==> src/rtl/regfile_sb.sv <==
// Register file with write-back source select, same-edge write-to-read bypass
// and a per-register busy scoreboard for outstanding loads.
module regfile_sb #(
   parameter int DATA_W   = 32,
   parameter int ADDR_W   = 5,
   parameter bit ZERO_REG = 1'b1,
   parameter bit BYPASS   = 1'b1
) (
   input  logic              clk,
   input  logic              rst_n,
   input  logic              rd_en,
   input  logic [ADDR_W-1:0] rd_addr1,
   input  logic [ADDR_W-1:0] rd_addr2,
   output logic [DATA_W-1:0] rd_data1,
   output logic [DATA_W-1:0] rd_data2,
   output logic              rd_busy1,
   output logic              rd_busy2,
   input  logic              wr_en,
   input  logic              wr_sel,
   input  logic [ADDR_W-1:0] wr_addr,
   input  logic [DATA_W-1:0] wr_data_alu,
   input  logic [DATA_W-1:0] wr_data_mem,
   input  logic              claim_en,
   input  logic [ADDR_W-1:0] claim_addr,
   output logic              busy_any
);

   localparam int NUM_REGS = 2**ADDR_W;
   localparam logic [ADDR_W-1:0] ADDR_ZERO = {ADDR_W{1'b0}};

   logic [DATA_W-1:0]   regs_r [NUM_REGS];
   logic [NUM_REGS-1:0] busy_r;
   logic [NUM_REGS-1:0] busy_next_s;
   logic [DATA_W-1:0]   wr_data_s;
   logic                wr_ok_s;
   logic                claim_ok_s;
   logic [ADDR_W-1:0]   port_addr_s [2];
   logic [DATA_W-1:0]   port_data_s [2];
   logic                port_busy_s [2];

   assign port_addr_s[0] = rd_addr1;
   assign port_addr_s[1] = rd_addr2;

   // Write-back data select, register-0 filtering and next scoreboard state
   always_comb begin
      wr_data_s   = wr_sel ? wr_data_alu : wr_data_mem;
      wr_ok_s     = wr_en && !(ZERO_REG && (wr_addr == ADDR_ZERO));
      claim_ok_s  = claim_en && !(ZERO_REG && (claim_addr == ADDR_ZERO));
      busy_next_s = busy_r;
      if (wr_ok_s) begin
         busy_next_s[wr_addr] = 1'b0;
      end else begin
         busy_next_s = busy_next_s;
      end
      // Claim is applied after the clear so it wins on a shared address
      if (claim_ok_s) begin
         busy_next_s[claim_addr] = 1'b1;
      end else begin
         busy_next_s = busy_next_s;
      end
   end

   // Per-port read value: zero register, then bypass, then array contents
   always_comb begin
      for (int p = 0; p < 2; p++) begin
         port_data_s[p] = regs_r[port_addr_s[p]];
         port_busy_s[p] = busy_r[port_addr_s[p]];
         if (ZERO_REG && (port_addr_s[p] == ADDR_ZERO)) begin
            port_data_s[p] = {DATA_W{1'b0}};
            port_busy_s[p] = 1'b0;
         end else if (BYPASS && wr_ok_s && (wr_addr == port_addr_s[p])) begin
            port_data_s[p] = wr_data_s;
            port_busy_s[p] = claim_ok_s && (claim_addr == port_addr_s[p]);
         end else begin
            port_data_s[p] = regs_r[port_addr_s[p]];
            port_busy_s[p] = busy_r[port_addr_s[p]];
         end
      end
   end

   // Register array write
   always_ff @(posedge clk or negedge rst_n) begin
      if (!rst_n) begin
         for (int i = 0; i < NUM_REGS; i++) begin
            regs_r[i] <= {DATA_W{1'b0}};
         end
      end else if (wr_ok_s) begin
         regs_r[wr_addr] <= wr_data_s;
      end
   end

   // Scoreboard and its registered summary
   always_ff @(posedge clk or negedge rst_n) begin
      if (!rst_n) begin
         busy_r   <= {NUM_REGS{1'b0}};
         busy_any <= 1'b0;
      end else begin
         busy_r   <= busy_next_s;
         busy_any <= |busy_next_s;
      end
   end

   // Registered read ports, holding while rd_en is low
   always_ff @(posedge clk or negedge rst_n) begin
      if (!rst_n) begin
         rd_data1 <= {DATA_W{1'b0}};
         rd_data2 <= {DATA_W{1'b0}};
         rd_busy1 <= 1'b0;
         rd_busy2 <= 1'b0;
      end else if (rd_en) begin
         rd_data1 <= port_data_s[0];
         rd_data2 <= port_data_s[1];
         rd_busy1 <= port_busy_s[0];
         rd_busy2 <= port_busy_s[1];
      end
   end

endmodule

==> config.mk <==
export PLATFORM = ihp-sg13g2
export DESIGN_NAME = regfile_sb
export DESIGN_NICKNAME = d
export VERILOG_FILES = /design/src/rtl/regfile_sb.sv
export SDC_FILE = /design/constraint.sdc
export NUM_CORES = 2
export LEC_CHECK = 0
export BUFFER_PORTS_ARGS = -buffer_cell sg13g2_buf_2
export CORE_MARGIN = 24
export CORE_UTILIZATION = 45
export DETAILED_ROUTE_END_ITERATION = 12
export GPL_ROUTABILITY_DRIVEN = 1
export PLACE_DENSITY = 0.61
export SYNTH_ARGS = -nofsm -noshare
export SYNTH_HDL_FRONTEND = slang
export SYNTH_SLANG_ARGS = --single-unit
==> constraint.sdc <==
create_clock -name clk -period 1.65 [get_ports clk]
set_clock_uncertainty 0.15 [all_clocks]
set_input_delay 0.0825 -clock clk [delete_from_list [all_inputs] [get_ports clk]]
set_output_delay 0.0825 -clock clk [all_outputs]
set_load 0.05 [all_outputs]
==> report_table.html <==
<table>
<tr><th>Metric</th><th>Value</th></tr>
<tr><th colspan="2">Worst setup path</th></tr>
<tr><td>Maximum fanout count along the critical path</td><td>7</td></tr>
<tr><td>CP dominant cell by count</td><td>sg13g2_dlygate4sd3_1</td></tr>
<tr><td>Ordered list of cells on the worst path</td><td>dlygate4sd3_1 -&gt; buf_2 -&gt; nor2b_1 -&gt; dlygate4sd3_1 -&gt; nand2b_1 -&gt; dlygate4sd3_1 -&gt; o21ai_1 -&gt; nor4_1 -&gt; nand4_1</td></tr>
<tr><td>Data arrival time at the worst-slack endpoint</td><td>1.86 ns</td></tr>
<tr><td>Cell type group with the largest total delay on the critical path</td><td>buffers and inverters</td></tr>
<tr><td>CP peak stage delay</td><td>0.40 ns</td></tr>
<tr><td>Crit path buf inv count</td><td>4</td></tr>
<tr><td>Data required, critical path</td><td>between 1.5 and 2 ns</td></tr>
<tr><td>Cell depth of the worst flop-to-flop path</td><td>7</td></tr>
<tr><td>Slowest cell on crit path</td><td>sg13g2_dlygate4sd3_1</td></tr>
<tr><td>Register-to-register setup slack</td><td>0.28 ns</td></tr>
<tr><td>Endpoint of the lowest-slack register-to-register path</td><td>busy_any</td></tr>
<tr><td>Launch instance of the worst register-to-register path</td><td>busy_r[11]</td></tr>
<tr><td>Kind of capture point of the worst setup path</td><td>register</td></tr>
<tr><td>Setup Crit Path Kind</td><td>primary input to register</td></tr>
<tr><td>CP startpoint kind</td><td>primary input</td></tr>
<tr><th colspan="2">Floorplanning</th></tr>
<tr><td>Core footprint</td><td>0.236 mm²</td></tr>
<tr><td>Die area</td><td>0.288 mm²</td></tr>
<tr><td>Well-Tap Cells</td><td>0</td></tr>
<tr><td>Overall die height</td><td>536 µm</td></tr>
<tr><td>Floorplan die width</td><td>536 µm</td></tr>
<tr><td>Effective utilization at floorplan</td><td>45.5%</td></tr>
<tr><td>Ports placed on the boundary</td><td>between 150 and 200</td></tr>
<tr><td>Site row count</td><td>128</td></tr>
<tr><th colspan="2">Synthesis</th></tr>
<tr><td>Flip-flop and latch count after synthesis</td><td>approximately 1100</td></tr>
<tr><td>Basic-gate share of the synthesized area counting and, or, nand and nor cells</td><td>11.4%</td></tr>
<tr><td>Gate count of the mapped netlist</td><td>5556</td></tr>
<tr><td>Mapped cell area</td><td>0.107 mm²</td></tr>
<tr><td>Leading register cell type out of synthesis</td><td>sg13g2_dfrbpq_1</td></tr>
<tr><td>Largest family of logic cells by synthesized area</td><td>multiplexers</td></tr>
<tr><td>Complex-gate fraction of the synthesized area</td><td>14.3%</td></tr>
<tr><td>Mean instance size in the synthesized netlist</td><td>19.3 µm²</td></tr>
<tr><td>Yosys warning count</td><td>1</td></tr>
<tr><td>Multiplexer area fraction after synthesis</td><td>17.2%</td></tr>
<tr><td>Xor/xnor share of the synthesized area</td><td>0.243%</td></tr>
<tr><td>Post-synthesis sequential area ratio</td><td>between 40% and 50%</td></tr>
<tr><td>Cell variety after synth</td><td>37</td></tr>
<tr><td>Syn nets</td><td>5646</td></tr>
<tr><th colspan="2">Layout</th></tr>
<tr><td>Final Net Count</td><td>6891</td></tr>
<tr><td>Fin cells</td><td>6810</td></tr>
<tr><td>Count of fill cells added during filler insertion</td><td>12300</td></tr>
<tr><td>Growth of design area from synthesis to finish</td><td>19.3%</td></tr>
<tr><td>Proportion of layout cells with a drive suffix above 1</td><td>15.1%</td></tr>
<tr><td>Final core area utilization</td><td>54.2%</td></tr>
<tr><th colspan="2">STA</th></tr>
<tr><td>Unrepaired setup endpoints after global routing</td><td>true</td></tr>
<tr><td>Slew of the pin with the lowest slew margin</td><td>0.449 ns</td></tr>
<tr><td>Pins over their fanout limit</td><td>1</td></tr>
<tr><td>Maximum frequency from static timing analysis</td><td>slightly below 600 MHz</td></tr>
<tr><td>Min Tclk post-route</td><td>1.72 ns</td></tr>
<tr><td>Worst rel slew slack</td><td>82.1%</td></tr>
<tr><td>Max-slew violation count</td><td>0</td></tr>
<tr><td>Final hold slack</td><td>0.144 ns</td></tr>
<tr><td>Tcrit/Tclk final</td><td>104%</td></tr>
<tr><td>Number of hold violations in the final report</td><td>0</td></tr>
<tr><td>Number of endpoints failing setup at the final stage</td><td>22</td></tr>
<tr><td>Worst path setup slack after routing</td><td>-0.0671 ns</td></tr>
<tr><th colspan="2">Route</th></tr>
<tr><td>Routed length on Metal2</td><td>around 150000 µm</td></tr>
<tr><td>DRC viols</td><td>0</td></tr>
<tr><td>Total Metal3 wirelength after detailed routing</td><td>148000 µm</td></tr>
<tr><td>Number of vias in the routed layout</td><td>52100</td></tr>
<tr><td>Detailed Route WL</td><td>320000 µm</td></tr>
<tr><td>Drt wl/cell</td><td>47.0 µm</td></tr>
<tr><td>First-pass iteration count of the detailed router</td><td>5</td></tr>
<tr><td>Number of vias per cell</td><td>7.64</td></tr>
<tr><td>Detail Route Antenna Nets</td><td>0</td></tr>
<tr><td>Routed wire length on Metal4</td><td>22200 µm</td></tr>
<tr><td>Detailed router's first-iteration violation count</td><td>4318</td></tr>
<tr><th colspan="2">Placed design</th></tr>
<tr><td>Weighted congestion at the end of routability-driven global placement</td><td>between 0.5 and 0.6</td></tr>
<tr><td>I/O Buffers</td><td>156</td></tr>
<tr><td>HPWL after DPL</td><td>248000 µm</td></tr>
<tr><td>Inst Count DP</td><td>6510</td></tr>
<tr><th colspan="2">Run</th></tr>
<tr><td>Number of maximum-capacitance violations</td><td>0</td></tr>
<tr><th colspan="2">CTS</th></tr>
<tr><td>CTS tree</td><td>built</td></tr>
<tr><td>Maximum clock insertion buffer count</td><td>4</td></tr>
<tr><td>Clock slew seen by the registers of the worst setup and hold paths</td><td>approximately 0.02 ns</td></tr>
<tr><td>Clock buffers created by TritonCTS</td><td>approximately 190</td></tr>
<tr><td>Clock latency on the worst-skew pair</td><td>roughly 0.44 ns</td></tr>
<tr><td>Root Buffer Master</td><td>sg13g2_buf_16</td></tr>
<tr><td>Clock Sink Count</td><td>1090</td></tr>
<tr><td>H-tree depth</td><td>5</td></tr>
<tr><th colspan="2">Run status</th></tr>
<tr><td>Failing checks</td><td>fanout limit, setup timing</td></tr>
<tr><td>Outcome</td><td>finished, violations left</td></tr>
<tr><th colspan="2">GRT</th></tr>
<tr><td>Pin count of the biggest net entering global routing</td><td>17</td></tr>
<tr><td>Overflow after GRT</td><td>0</td></tr>
<tr><td>Global router's overall resource usage</td><td>13.9%</td></tr>
<tr><td>Initial antenna violation count</td><td>3</td></tr>
<tr><td>Global-route wire length before repair</td><td>446000 µm</td></tr>
<tr><td>Via count of the first global-routing pass</td><td>approximately 50000</td></tr>
<tr><th colspan="2">Min path</th></tr>
<tr><td>End point of the most critical hold path</td><td>regs_r[335]</td></tr>
<tr><td>Hold Path Cell Cnt</td><td>2</td></tr>
<tr><td>Startpoint of the tightest hold check path</td><td>regs_r[335]</td></tr>
<tr><td>Hold Path Class</td><td>register to register</td></tr>
<tr><th colspan="2">Power and ir drop</th></tr>
<tr><td>Ratio of total power to cell area</td><td>647 mW/mm²</td></tr>
<tr><td>Pleak</td><td>7.80 µW</td></tr>
<tr><td>Maximum vdd drop</td><td>13900 µV</td></tr>
</table>
layer usage:
metal | share of wire (%) | GRT usage, % | up-vias
Metal1 | - | - | 23800
Metal4 | 6.9 | 0.930 | 80
Metal5 | 0.33 | 0.0783 | -
Metal3 | 46 | 23.3 | 2442
Metal2 | 46 | 32.3 | 25700
worst register-to-register path, stage delays in order, from the launching register on:
cell                  delay (ns)
sg13g2_dfrbpq_1             0.19
sg13g2_inv_1                0.04
sg13g2_a21oi_1              0.04
sg13g2_a221oi_1             0.10
sg13g2_dlygate4sd3_1        0.41
sg13g2_nand2_1              0.07
sg13g2_nor4_2               0.12
sg13g2_nand4_1              0.11
Yosys cell counts (all sizes together), types with 25 or more instances:
master / number / area, µm²
o21ai: 899 / 8160
buf: 666 / 7340
nand2: 801 / 5820
a21oi: 357 / 3240
mux2: 173 / 3140
nand2b: 124 / 1130
nor2: 409 / 2980
dfrbpq: 1090 / 53400
or2: 30 / 272
nor2b: 58 / 533
inv: 56 / 308
nand3: 54 / 490
a221oi: 105 / 1520
nor4: 25 / 283
a22oi: 197 / 2140
mux4: 402 / 15300
worst max-delay path by stage:
stage,start,endpoint,slack (ns),cells past startpoint
global route,wr_addr[0],regs_r[717],-0.007,9
detailed placement,rd_addr2[3],rd_data2[27],-0.37,11
global placement,rd_addr2[3],rd_data2[27],-0.35,11
finish,claim_addr[2],busy_any,-0.07,9
CTS,wr_addr[3],rd_data1[11],0.02,11
floorplan,rd_addr2[0],rd_busy2,0.34,8
timing repair:
action,CTS,global route
setup buffers,0,12
gates resized for setup,0,9
hold buffers,91,0
endpoints found under the hold margin,789,0
setup endpoints to repair,0,37
power by group:
group	total [µW]	switching [µW]	internal, µW
clock	26000	8730	17300
combinational	11400	5790	5600
sequential	45400	2870	42500
final cells by class:
| class | instances | area (µm²) | area share [%] |
|---|---|---|---|
| Sequential cell | 1090 | 53400 | 41.7 |
| Multi-Input combinational cell | 3744 | 46400 | 36.2 |
| Timing Repair Buffer | 1723 | 19100 | 14.9 |
| Clock buffer | 196 | 8890 | 6.94 |
| Inverter | 56 | 308 | 0.241 |
| Antenna cell | 1 | 5.44 | 0.00425 |
flip-flops by register name, summed over array words and instances, names as in the netlist:
signal    flops
busy_any      1
rd_data1     32
rd_data2     32
rd_busy2      1
regs_r      992
busy_r       31
rd_busy1      1
layout by cell type (no fill, tap or decap), types with 55 or more instances in the layout:
cell / count
sg13g2_dfrbpq_1: 1090
sg13g2_o21ai_1: 899
sg13g2_buf_1: 818
sg13g2_nand2_1: 800
sg13g2_buf_2: 466
sg13g2_nor2_1: 405
sg13g2_mux4_1: 402
sg13g2_a21oi_1: 357
sg13g2_buf_16: 219
sg13g2_a22oi_1: 197
sg13g2_buf_8: 190
sg13g2_mux2_1: 173
sg13g2_buf_4: 135
sg13g2_nand2b_1: 123
sg13g2_a221oi_1: 105
sg13g2_dlygate4sd3_1: 91
sg13g2_nor2b_1: 55
metrics by stage:
step / worst slack, ns / power, µW / area (µm²) / TNS, ns
floorplan: 0.335 / 51900 / 107000 / 0
global placement: -0.355 / 56100 / 118000 / -7.83
detailed placement: -0.370 / 56500 / 118000 / -10.87
CTS: 0.0190 / 82300 / 128000 / 0
global route: -0.00661 / 84800 / 128000 / -0.0146
finish: -0.0671 / 82800 / 128000 / -0.519
cells by family after synthesis:
logic type	Yosys count
mux	575
xor+xnor	18
compound gates	1579
buf+inv	722
simple gates	1572
flops	1090
(Power assumes the default switching activity.)
